### config.mk
export PLATFORM = asap7
export DESIGN_NAME = spi_req_arbiter
export DESIGN_NICKNAME = d
export VERILOG_FILES = /design/src/rtl/spi_req_arbiter.sv
export SDC_FILE = /design/constraint.sdc
export NUM_CORES = 1
export LEC_CHECK = 0
export ABC_AREA = 1
export BUFFER_PORTS_ARGS = -buffer_cell BUFx4_ASAP7_75t_R
export CAP_MARGIN = 30
export CORE_MARGIN = 0.75
export CORE_UTILIZATION = 40
export CORNER = BC
export CTS_CLUSTER_SIZE = 10
export DETAILED_ROUTE_END_ITERATION = 8
export SLEW_MARGIN = 20
export SYNTH_ARGS = -nofsm -noshare
export SYNTH_HDL_FRONTEND = slang
export SYNTH_SLANG_ARGS = --single-unit
### constraint.sdc
# times in ps, capacitances in fF
create_clock -name clk -period 270 [get_ports clk]
set_clock_uncertainty 15 [all_clocks]
set_input_delay 54 -clock clk [delete_from_list [all_inputs] [get_ports clk]]
set_output_delay 54 -clock clk [all_outputs]
set_load 0.5 [all_outputs]
### src/rtl/spi_req_arbiter.sv
// Two-requester round-robin arbiter in front of the SPI engine command port.
// Supports a lock to keep ownership across transfers and a watchdog on spi_ack.
module spi_req_arbiter #(
    parameter int unsigned TIMEOUT = 1024,
    parameter int unsigned TW      = 11
) (
    input  logic        clk,
    input  logic        rst,
    input  logic [10:0] r0_din,
    input  logic        r0_cmd,
    input  logic        r0_wr,
    input  logic        r0_rd,
    input  logic        r0_lock,
    output logic [8:0]  r0_dout,
    output logic        r0_ack,
    output logic        r0_err,
    input  logic [10:0] r1_din,
    input  logic        r1_cmd,
    input  logic        r1_wr,
    input  logic        r1_rd,
    input  logic        r1_lock,
    output logic [8:0]  r1_dout,
    output logic        r1_ack,
    output logic        r1_err,
    output logic [10:0] spi_din,
    output logic        spi_cmd,
    output logic        spi_wr,
    output logic        spi_rd,
    input  logic [8:0]  spi_dout,
    input  logic        spi_ack,
    output logic [1:0]  grant,
    output logic        busy
);

    typedef enum logic [1:0] {
        S_IDLE,
        S_WAIT,
        S_DONE,
        S_HOLD
    } state_t;

    localparam logic [TW-1:0] WD_LAST = (TIMEOUT == 0) ? '0 : TW'(TIMEOUT - 1);

    state_t        state_q, state_d;
    logic [1:0]    grant_q, grant_d;
    logic          last_q, last_d;
    logic          lock_q, lock_d;
    logic          err_q, err_d;
    logic [TW-1:0] wd_q, wd_d;
    logic [10:0]   spi_din_q, spi_din_d;
    logic          spi_cmd_q, spi_cmd_d;
    logic          spi_wr_q, spi_wr_d;
    logic          spi_rd_q, spi_rd_d;
    logic [8:0]    r0_dout_q, r0_dout_d;
    logic [8:0]    r1_dout_q, r1_dout_d;

    logic stb0, stb1;
    logic own, own_stb, own_lock;
    logic issue, sel;

    always_comb begin
        stb0     = r0_cmd | r0_wr | r0_rd;
        stb1     = r1_cmd | r1_wr | r1_rd;
        own      = grant_q[1];
        own_stb  = own ? stb1 : stb0;
        own_lock = own ? r1_lock : r0_lock;

        state_d   = state_q;
        grant_d   = grant_q;
        last_d    = last_q;
        lock_d    = lock_q;
        err_d     = err_q;
        wd_d      = '0;
        spi_din_d = spi_din_q;
        spi_cmd_d = spi_cmd_q;
        spi_wr_d  = spi_wr_q;
        spi_rd_d  = spi_rd_q;
        r0_dout_d = r0_dout_q;
        r1_dout_d = r1_dout_q;
        issue     = 1'b0;
        sel       = 1'b0;

        case (state_q)
            S_IDLE: begin
                // on contention the requester that did not go last wins
                if (stb0 && (!stb1 || last_q)) begin
                    issue = 1'b1;
                    sel   = 1'b0;
                end else if (stb1) begin
                    issue = 1'b1;
                    sel   = 1'b1;
                end
            end
            S_WAIT: begin
                if (spi_ack) begin
                    if (own) r1_dout_d = spi_dout;
                    else     r0_dout_d = spi_dout;
                    err_d     = 1'b0;
                    spi_din_d = '0;
                    spi_cmd_d = 1'b0;
                    spi_wr_d  = 1'b0;
                    spi_rd_d  = 1'b0;
                    state_d   = S_DONE;
                end else if (TIMEOUT != 0 && wd_q == WD_LAST) begin
                    if (own) r1_dout_d = '1;
                    else     r0_dout_d = '1;
                    err_d     = 1'b1;
                    spi_din_d = '0;
                    spi_cmd_d = 1'b0;
                    spi_wr_d  = 1'b0;
                    spi_rd_d  = 1'b0;
                    state_d   = S_DONE;
                end else begin
                    wd_d = wd_q + TW'(1);
                end
            end
            S_DONE: begin
                err_d = 1'b0;
                if (lock_q) begin
                    state_d = S_HOLD;
                end else begin
                    state_d = S_IDLE;
                    grant_d = '0;
                end
            end
            S_HOLD: begin
                if (own_stb) begin
                    issue = 1'b1;
                    sel   = own;
                end else if (!own_lock) begin
                    state_d = S_IDLE;
                    grant_d = '0;
                end
            end
            default: begin
                state_d = S_IDLE;
                grant_d = '0;
            end
        endcase

        if (issue) begin
            state_d   = S_WAIT;
            grant_d   = sel ? 2'b10 : 2'b01;
            last_d    = sel;
            lock_d    = sel ? r1_lock : r0_lock;
            err_d     = 1'b0;
            spi_din_d = sel ? r1_din : r0_din;
            spi_cmd_d = sel ? r1_cmd : r0_cmd;
            spi_wr_d  = sel ? r1_wr  : r0_wr;
            spi_rd_d  = sel ? r1_rd  : r0_rd;
        end
    end

    always_ff @(posedge clk) begin
        if (!rst) begin
            state_q   <= S_IDLE;
            grant_q   <= '0;
            last_q    <= 1'b1;
            lock_q    <= 1'b0;
            err_q     <= 1'b0;
            wd_q      <= '0;
            spi_din_q <= '0;
            spi_cmd_q <= 1'b0;
            spi_wr_q  <= 1'b0;
            spi_rd_q  <= 1'b0;
            r0_dout_q <= '0;
            r1_dout_q <= '0;
        end else begin
            state_q   <= state_d;
            grant_q   <= grant_d;
            last_q    <= last_d;
            lock_q    <= lock_d;
            err_q     <= err_d;
            wd_q      <= wd_d;
            spi_din_q <= spi_din_d;
            spi_cmd_q <= spi_cmd_d;
            spi_wr_q  <= spi_wr_d;
            spi_rd_q  <= spi_rd_d;
            r0_dout_q <= r0_dout_d;
            r1_dout_q <= r1_dout_d;
        end
    end

    assign spi_din = spi_din_q;
    assign spi_cmd = spi_cmd_q;
    assign spi_wr  = spi_wr_q;
    assign spi_rd  = spi_rd_q;
    assign grant   = grant_q;
    assign busy    = (state_q == S_WAIT) || (state_q == S_DONE);
    assign r0_dout = r0_dout_q;
    assign r1_dout = r1_dout_q;
    assign r0_ack  = (state_q == S_DONE) && grant_q[0];
    assign r1_ack  = (state_q == S_DONE) && grant_q[1];
    assign r0_err  = r0_ack && err_q;
    assign r1_err  = r1_ack && err_q;

endmodule

* Word-level counts from Yosys, hierarchy flattened
Cells that the tools add are included.
** Operators by class
- Bitwise operators :: 7
- Add/subtract/negate cells :: 1
- Reduce and logical (&&, ||, !) cells :: 25
- Eq/ne operators :: 11
- Multiplexer cells :: 46
** Operators by type and width (count)
- two-way mux 9 bit :: 8
- two-way mux 11 bit :: 5
- two-way mux 1 bit :: 20
- two-way mux 2 bit :: 8
- inequality test 3 bit, second input constant :: 4
- AND reduction 4 bit :: 3
- adder 11 x 1 -> 11 bit, second input constant :: 1
- == test 11 x 10 -> 1 bit, second input constant :: 1
- nonzero test 3 bit :: 3
- case mux 1 bit (2 select lines) :: 3
- case mux 2 bit (3 select lines) :: 1
- AND reduction 3 bit :: 2
- nonzero test 2 bit :: 3
- logical AND 1 bit :: 5
- == test 2 bit, second input constant :: 2
- inequality test 2 bit, second input constant :: 2
- inequality test 4 bit, second input constant :: 1
- bitwise OR 1 bit :: 4
- case mux 2 bit (2 select lines) :: 1
- AND reduction 2 bit :: 2
- nonzero test 4 bit :: 1
- OR reduction 4 bit :: 1
- inverter 1 bit :: 3
- == test 2 x 1 -> 1 bit, second input constant :: 1
- other kinds (4) :: 5
** Word-level totals
- Output and inout bits :: 39
- Word-level logic and storage cells :: 103
- Input bits :: 42
- Register bits :: 50

* Logic depth before layout (Yosys ltp)
Gate-level depths: netlist (run 1).
- Depth after elaboration :: 9
- Depth in mapped cells :: 10
- Gate-level depth less buffers :: 8

* Worst setup path before layout (run 1)
Ideal clock, no wire load.
- Path kind :: register to register
- From :: register wd_q[0]
- To :: register spi_din_q[4], in the netlist spi_din[4]
- Setup slack :: 46.6 ps
- Clock period less this slack :: 223.4 ps
- Stages on the path, launching flop included :: 10
- Buffers on the path :: 1
- Arrival :: 194.3 ps
- Library setup time :: 14.1 ps
- Data required time :: 240.9 ps
- Cell sequence :: DFFHQNx1 -> NOR2x2 -> NAND2x2 -> NOR2x1 -> AOI21x1 -> NOR2x2 -> INVx2 -> BUFx6f -> NAND3x1 -> AOI21x1
** On the way
- Longest elaborated chain between the ends :: 3
** RTL lines
- start: declaration :: RTL line 49 : logic [TW-1:0] wd_q, wd_d;
- start signal: assignment :: RTL line 174 : wd_q <= wd_d;
- == test 11 x 10 -> 1 bit :: RTL line 104 : end else if (TIMEOUT != 0 && wd_q == WD_LAST) begin
- nonzero test 3 bit (no line)
- AND reduction 2 bit (no line)
- end signal: assignment :: RTL line 175 : spi_din_q <= spi_din_d;
- end: declaration :: RTL line 50 : logic [10:0] spi_din_q, spi_din_d;
Every way passes these cells.
A chain may end at the register's enable or synchronous reset.

* Worst setup path in the final report (run 1)
- From :: register state_q[1]
- To :: output port r1_err
** On the way
- Longest elaborated chain between the ends :: 3
** RTL lines
- start: declaration :: RTL line 44 : state_t state_q, state_d;
- start signal: assignment :: RTL line 169 : state_q <= state_d;
- == test 2 bit :: RTL line 193 : assign r1_ack = (state_q == S_DONE) && grant_q[1];
- logical AND 1 bit :: RTL line 193
- logical AND 1 bit :: RTL line 195 : assign r1_err = r1_ack && err_q;
- end: declaration :: RTL line 24 : output logic r1_err,
Every way passes these cells.

==> flow_summary.ini, run 1 <==
[critical_path]
cp.arrival_ps = 188
r2r_slack_ps = 32
r2r_cells = 8
slowest_delay_ps = 60
path_cells = INVx1 > AND2x2 > AND3x1 > BUFx4
critPathSlowestCell = DFFHQNx1
reg2reg_to = last_q
timing.rr.start = state_q[1]
cp-start-kind = flip-flop
required_ps = 201
crit_type = flip-flop to output port
critPathLaunch = state_q[1]
critPathMaxFanout = 5
endpoint_kind = output port

[clocking]
root_buffer = BUFx2
cts_sinks = 50
clock_latency_ps = 44
cts_setup_buffers = 0
ctsHoldBuffers = 0
cts_tree = done
cts_resized = 0
htreeDepth = 2
cts_made_buffers = 5
clkSlewWorstSetupHoldPaths_ps = 37
cts_buffer_depth = 2

[finish]
nets = 492
area_growth_pct = 25.4
drive_gt1_frac = 0.271
stdcell_count = 527
fin_util = 0.513
fillers = 605
diodes = 0

[yosys]
seq_area_frac_synth = 0.333
ys_ff_latch = 50
yosysWarningCount = 1
synthSimpleGateAreaFrac = 0.311
synth_comb_area_leader = simple AND/OR/NAND/NOR gates
yosysUniqueCellTypes = 28
syn-cell-area_sq_um = 43.8
syn_area_per_cell_sq_um = 0.118
synthCells = 370
synthesis.nets = 412
synth_xor_area_frac = 0.0220
yosys.area_share.adder = 0
synth_compound_area_frac = 0.213

[placed_design]
placed_cells = 519
gp_congestion = 0.537
port_buffers = 80
dp.final_hpwl_um = 636
place_ws_ps = 24.2

[grt]
grt_max_degree = 25
overflow = 0
grt_pass1_vias = 3203
grt_pass1_wl_mm = 1.38
grt_usage = 0.0746

[outcome]
status = finished, final reports clean

[routing]
wl_m4_um = 47
vias = 3153
ant_nets = 0
m3_length_um = 391
post_drt_via_cell_ratio = 5.98
wl_per_cell_um = 1.57
drt_iter0_drc = 38
drc = 0
wirelength_um = 828
drt_first_pass_iters = 2
drt-m2-wl_um = 341
top_layer = M5

[pwr]
switching_share = 0.332
p_switching_w = 0.000247
max-vdd-ir-drop_mv = 4.39
pwr_density_cell_nw_per_um2 = 13600
power.leakage_nw = 32.0
finalPower_w = 0.000744
clkPwrFrac = 0.252
combPwrFrac = 0.316
p_int_w = 0.000497
seqPwrFrac = 0.432

[die]
dieArea_sq_um = 143
initial_core_util = 0.409
die_w_um = 12.0
fp.dieH_um = 12.0
coreArea_sq_um = 107
std_cell_rows = 38
io_pins = 81

[min_path]
hold_path_startpoint = r0_dout[7]
min_path_cells = 1
holdPathEnd = r0_dout[7]
hp-class = flip-flop to flip-flop

[timing]
slew_headroom = 0.674
worst_pin_slew_ps = 104
finalCriticalPeriod_ps = 257
period_share = 0.952
setup_slack_ps = 12.9
final_hold_viol_count = 0
rsz0062_at_grt = false
setup_viol = 0
setup_tns_ps = 0
slew_viol_final = 0
max_clock_freq_mhz = 3890

[job]
drv_cap = 0
==> registers in the layout (all words and copies together), names as in the netlist <==
| signal | count |
|---|---|
| r1_dout | 9 |
| last_q | 1 |
| err_q | 1 |
| wd_q | 11 |
| state_q | 2 |
| spi_din | 11 |
| lock_q | 1 |
| r0_dout | 9 |
| grant | 2 |
| spi_rd | 1 |
| spi_wr | 1 |
| spi_cmd | 1 |
==> worst max-delay path: cells and delay by family (launching register included) <==
family,cells,cell delay [ps]
buffers and inverters,2,44
flip-flops,1,60
AND/OR/NAND/NOR,2,40
==> cell usage after synthesis (all sizes together) <==
cell type | n | share of area
AO21 | 4 | 0.0080
AND3 | 7 | 0.014
XOR2 | 3 | 0.011
DFFHQN | 50 | 0.33
AND4 | 1 | 0.0023
NAND3 | 16 | 0.059
AND2 | 5 | 0.011
OA21 | 2 | 0.0047
AND5 | 4 | 0.011
OR2 | 1 | 0.0020
XNOR2 | 3 | 0.011
NAND2 | 39 | 0.081
AOI21 | 53 | 0.14
NOR2 | 37 | 0.079
NOR3 | 1 | 0.0037
OR3 | 2 | 0.0040
BUF | 19 | 0.038
OAI21 | 22 | 0.059
OR4 | 19 | 0.044
INV | 82 | 0.083
==> cell families (layout without fill, tap and decap cells) <==
group | Yosys count | after routing
XOR/XNOR | 6 | 6
AO/OA/AOI/OAI | 81 | 81
buffers and inverters | 101 | 182
flip-flops | 50 | 50
AND/OR/NAND/NOR | 132 | 132
==> layout by cell type (no fill, tap or decap), types with 5 or more instances in the layout <==
cell	netlist	layout
NOR2x1	33	33
BUFx2	13	5
OAI21x1	22	22
INVx1	80	80
DFFHQNx1	50	50
OR4x1	19	19
AND3x1	7	7
BUFx4	0	80
AOI21x1	53	53
NAND2x1	37	37
BUFx3	2	10
NAND3x1	16	16
==> area by class of cell <==
class / instances / area (sq um) / share of cell area
multi-input combinational: 219 / 23.9 / 0.435
sequential: 50 / 14.6 / 0.266
timing repair buffer: 92 / 9.33 / 0.170
inverter: 82 / 3.63 / 0.0662
tap: 76 / 2.22 / 0.0404
clock buffer: 6 / 0.802 / 0.0146
clock inverter: 2 / 0.423 / 0.00771
==> worst max-delay path by stage <==
stage / cells past startpoint / endpoint / slack [ps]
after CTS: 4 / r1_err / 12
after global routing: 4 / r1_err / 5
final: 4 / r1_err / 13
after floorplan: 9 / spi_din[4] / 47
after global placement: 8 / last_q / 26
after detailed placement: 8 / last_q / 24
==> power groups by stage <==
| stage | combinational, W | clock, W | sequential, W |
|---|---|---|---|
| final | 0.000235 | 0.000187 | 0.000322 |
| after global placement | 0.000237 | 0 | 0.000332 |
| after detailed placement | 0.000237 | 0 | 0.000332 |
| after CTS | 0.000238 | 0.000191 | 0.000322 |
| after global routing | 0.000247 | 0.000198 | 0.000323 |
| after floorplan | 0.000169 | 0 | 0.000331 |
==> metal layers <==
metal,global-route usage,vias to the layer above
M1,-,1327
M2,0.169,1638
M3,0.147,126
M4,0.0259,62
M5,0.0227,0
M6,0,0
M7,0,-
==> stage by stage <==
step	cell area, sq um	hold slack, ps
2_1_floorplan	43.8	20.1
3_3_place_gp	53.6	20.8
3_5_place_dp	53.6	21.2
4_1_cts	54.9	23.1
5_1_grt	54.9	22.2
6_report	54.9	22.9
Power figures use the tool's default switching activity.
==> run 2, diff against run 1 <==
Settings changed: CTS_BUF_LIST from default to BUFx16f_ASAP7_75t_R.
==> run 2 against run 1 <==
- hold slack worse by 1.4 ps
- critical path type unchanged
- power rose by 20%
- highest routed layer unchanged
- clock power grew 78%
- wire length rose by 1.7%
- largest power group is now clock
- global-route usage increased by 0.13 points
==> flow_summary.ini, run 2 (synthesis gave the netlist of run 1 again) <==
[grt]
grt_max_degree = 25
overflow = 0
use_m4 = 0.0268
busiest_layer = M2
grt_pass1_vias = 3220
use_m3 = 0.151
grt_usage = 0.0759
grt.m2_usage = 0.168
grt_pass1_wl_mm = 1.40

[critical_path]
critPathSlowestCell = DFFHQNx1
endpoint_kind = output port
path_cells = INVx1 > AND2x2 > AND3x1 > BUFx4
required_ps = 201
critPathMaxFanout = 5
cp.arrival_ps = 172
slowest_delay_ps = 54
cp-start-kind = flip-flop
crit_type = flip-flop to output port

[clocking]
clkSlewWorstSetupHoldPaths_ps = 12
htreeDepth = 2
ctsHoldBuffers = 0
cts_setup_buffers = 0
root_buffer = BUFx16f
cts_sinks = 50
cts_resized = 0
cts_made_buffers = 5
cts_tree = done
clock_latency_ps = 33
cts_buffer_depth = 2

[die]
coreArea_sq_um = 107
fp.dieH_um = 12.0
die_w_um = 12.0
initial_core_util = 0.409
std_cell_rows = 38
io_pins = 81
dieArea_sq_um = 143

[placed_design]
gp_congestion = 0.537
dp.final_hpwl_um = 636
dpl-instance-area_sq_um = 53.6
port_buffers = 80
placed_cells = 519

[job]
drv_cap = 0

[pwr]
combPwrFrac = 0.264
seqPwrFrac = 0.364
clkPwrFrac = 0.372
power.leakage_nw = 33.3
finalPower_w = 0.000891
pwr_density_cell_nw_per_um2 = 15900
max-vdd-ir-drop_mv = 6.20
p_switching_w = 0.000266
p_int_w = 0.000625
switching_share = 0.298

[routing]
drt_iter0_drc = 51
drt_first_pass_iters = 2
vias = 3186
wirelength_um = 842
ant_nets = 0
drc = 0
wl_per_cell_um = 1.60
post_drt_via_cell_ratio = 6.05

[timing]
whs_ps = 21.5
final_hold_viol_count = 0
rsz0062_at_grt = false
slew_viol_final = 0
setup_tns_ps = 0
slew_headroom = 0.671
setup_viol = 0
finalCriticalPeriod_ps = 241
worst_pin_slew_ps = 105
period_share = 0.892
max_clock_freq_mhz = 4150

[finish]
final_cell_mix = 80 x INVx1, 80 x BUFx4, 53 x AOI21x1
fin_area_sq_um = 56.0
multi_input_area_sq_um = 23.9
regArea_sq_um = 14.6
stdcell_count = 527
nets = 492
drive_gt1_frac = 0.271
fillers = 597
diodes = 0
area_growth_pct = 27.9

[outcome]
status = finished, final reports clean

[min_path]
hp-class = flip-flop to flip-flop
[run 2: path summary, 6_finish.rpt]
path	startpoint	to	slack (ps)	depth (start not counted)
max	state_q[1]	r1_err	29	4
min	r1_dout[2]	r1_dout[2]	21	1
max reg2reg	state_q[1]	last_q	37	8
min reg2reg	r1_dout[2]	r1_dout[2]	21	1
[run 2: final cells by class]
class,instances,share of cell area
multi-input combinational,219,0.426
sequential,50,0.260
timing repair buffer,92,0.167
inverter,82,0.0649
tap,76,0.0396
clock buffer,6,0.0344
clock inverter,2,0.00755
[run 2: metrics by stage]
step                setup slack [ps]   util
floorplan                       46.6      -
global placement                26.3  0.502
detailed placement              24.2  0.502
CTS                             28.5  0.523
global route                    23.6  0.523
finish                          29.1  0.523
[run 2: power groups by stage]
stage	Combinational, W	Sequential (W)	Clock, W
2_1_floorplan	0.000169	0.000331	0
3_3_place_gp	0.000237	0.000332	0
3_5_place_dp	0.000237	0.000332	0
4_1_cts	0.000238	0.000324	0.000335
5_1_grt	0.000247	0.000325	0.000344
6_report	0.000235	0.000324	0.000332
[run 2: metal layers]
| metal | up-vias | routed length, um |
|---|---|---|
| M1 | 1327 | - |
| M3 | 136 | 400 |
| M4 | 65 | 48 |
| M5 | 0 | 49 |
| M6 | 0 | 0 |
| M7 | - | 0 |
| M2 | 1658 | 343 |
[run 2: worst max-delay path: cells and delay by family (launching register included)]
kind	cells	cell delay (ps)
AND/OR/NAND/NOR	2	40
buffers and inverters	2	44
flip-flops	1	54
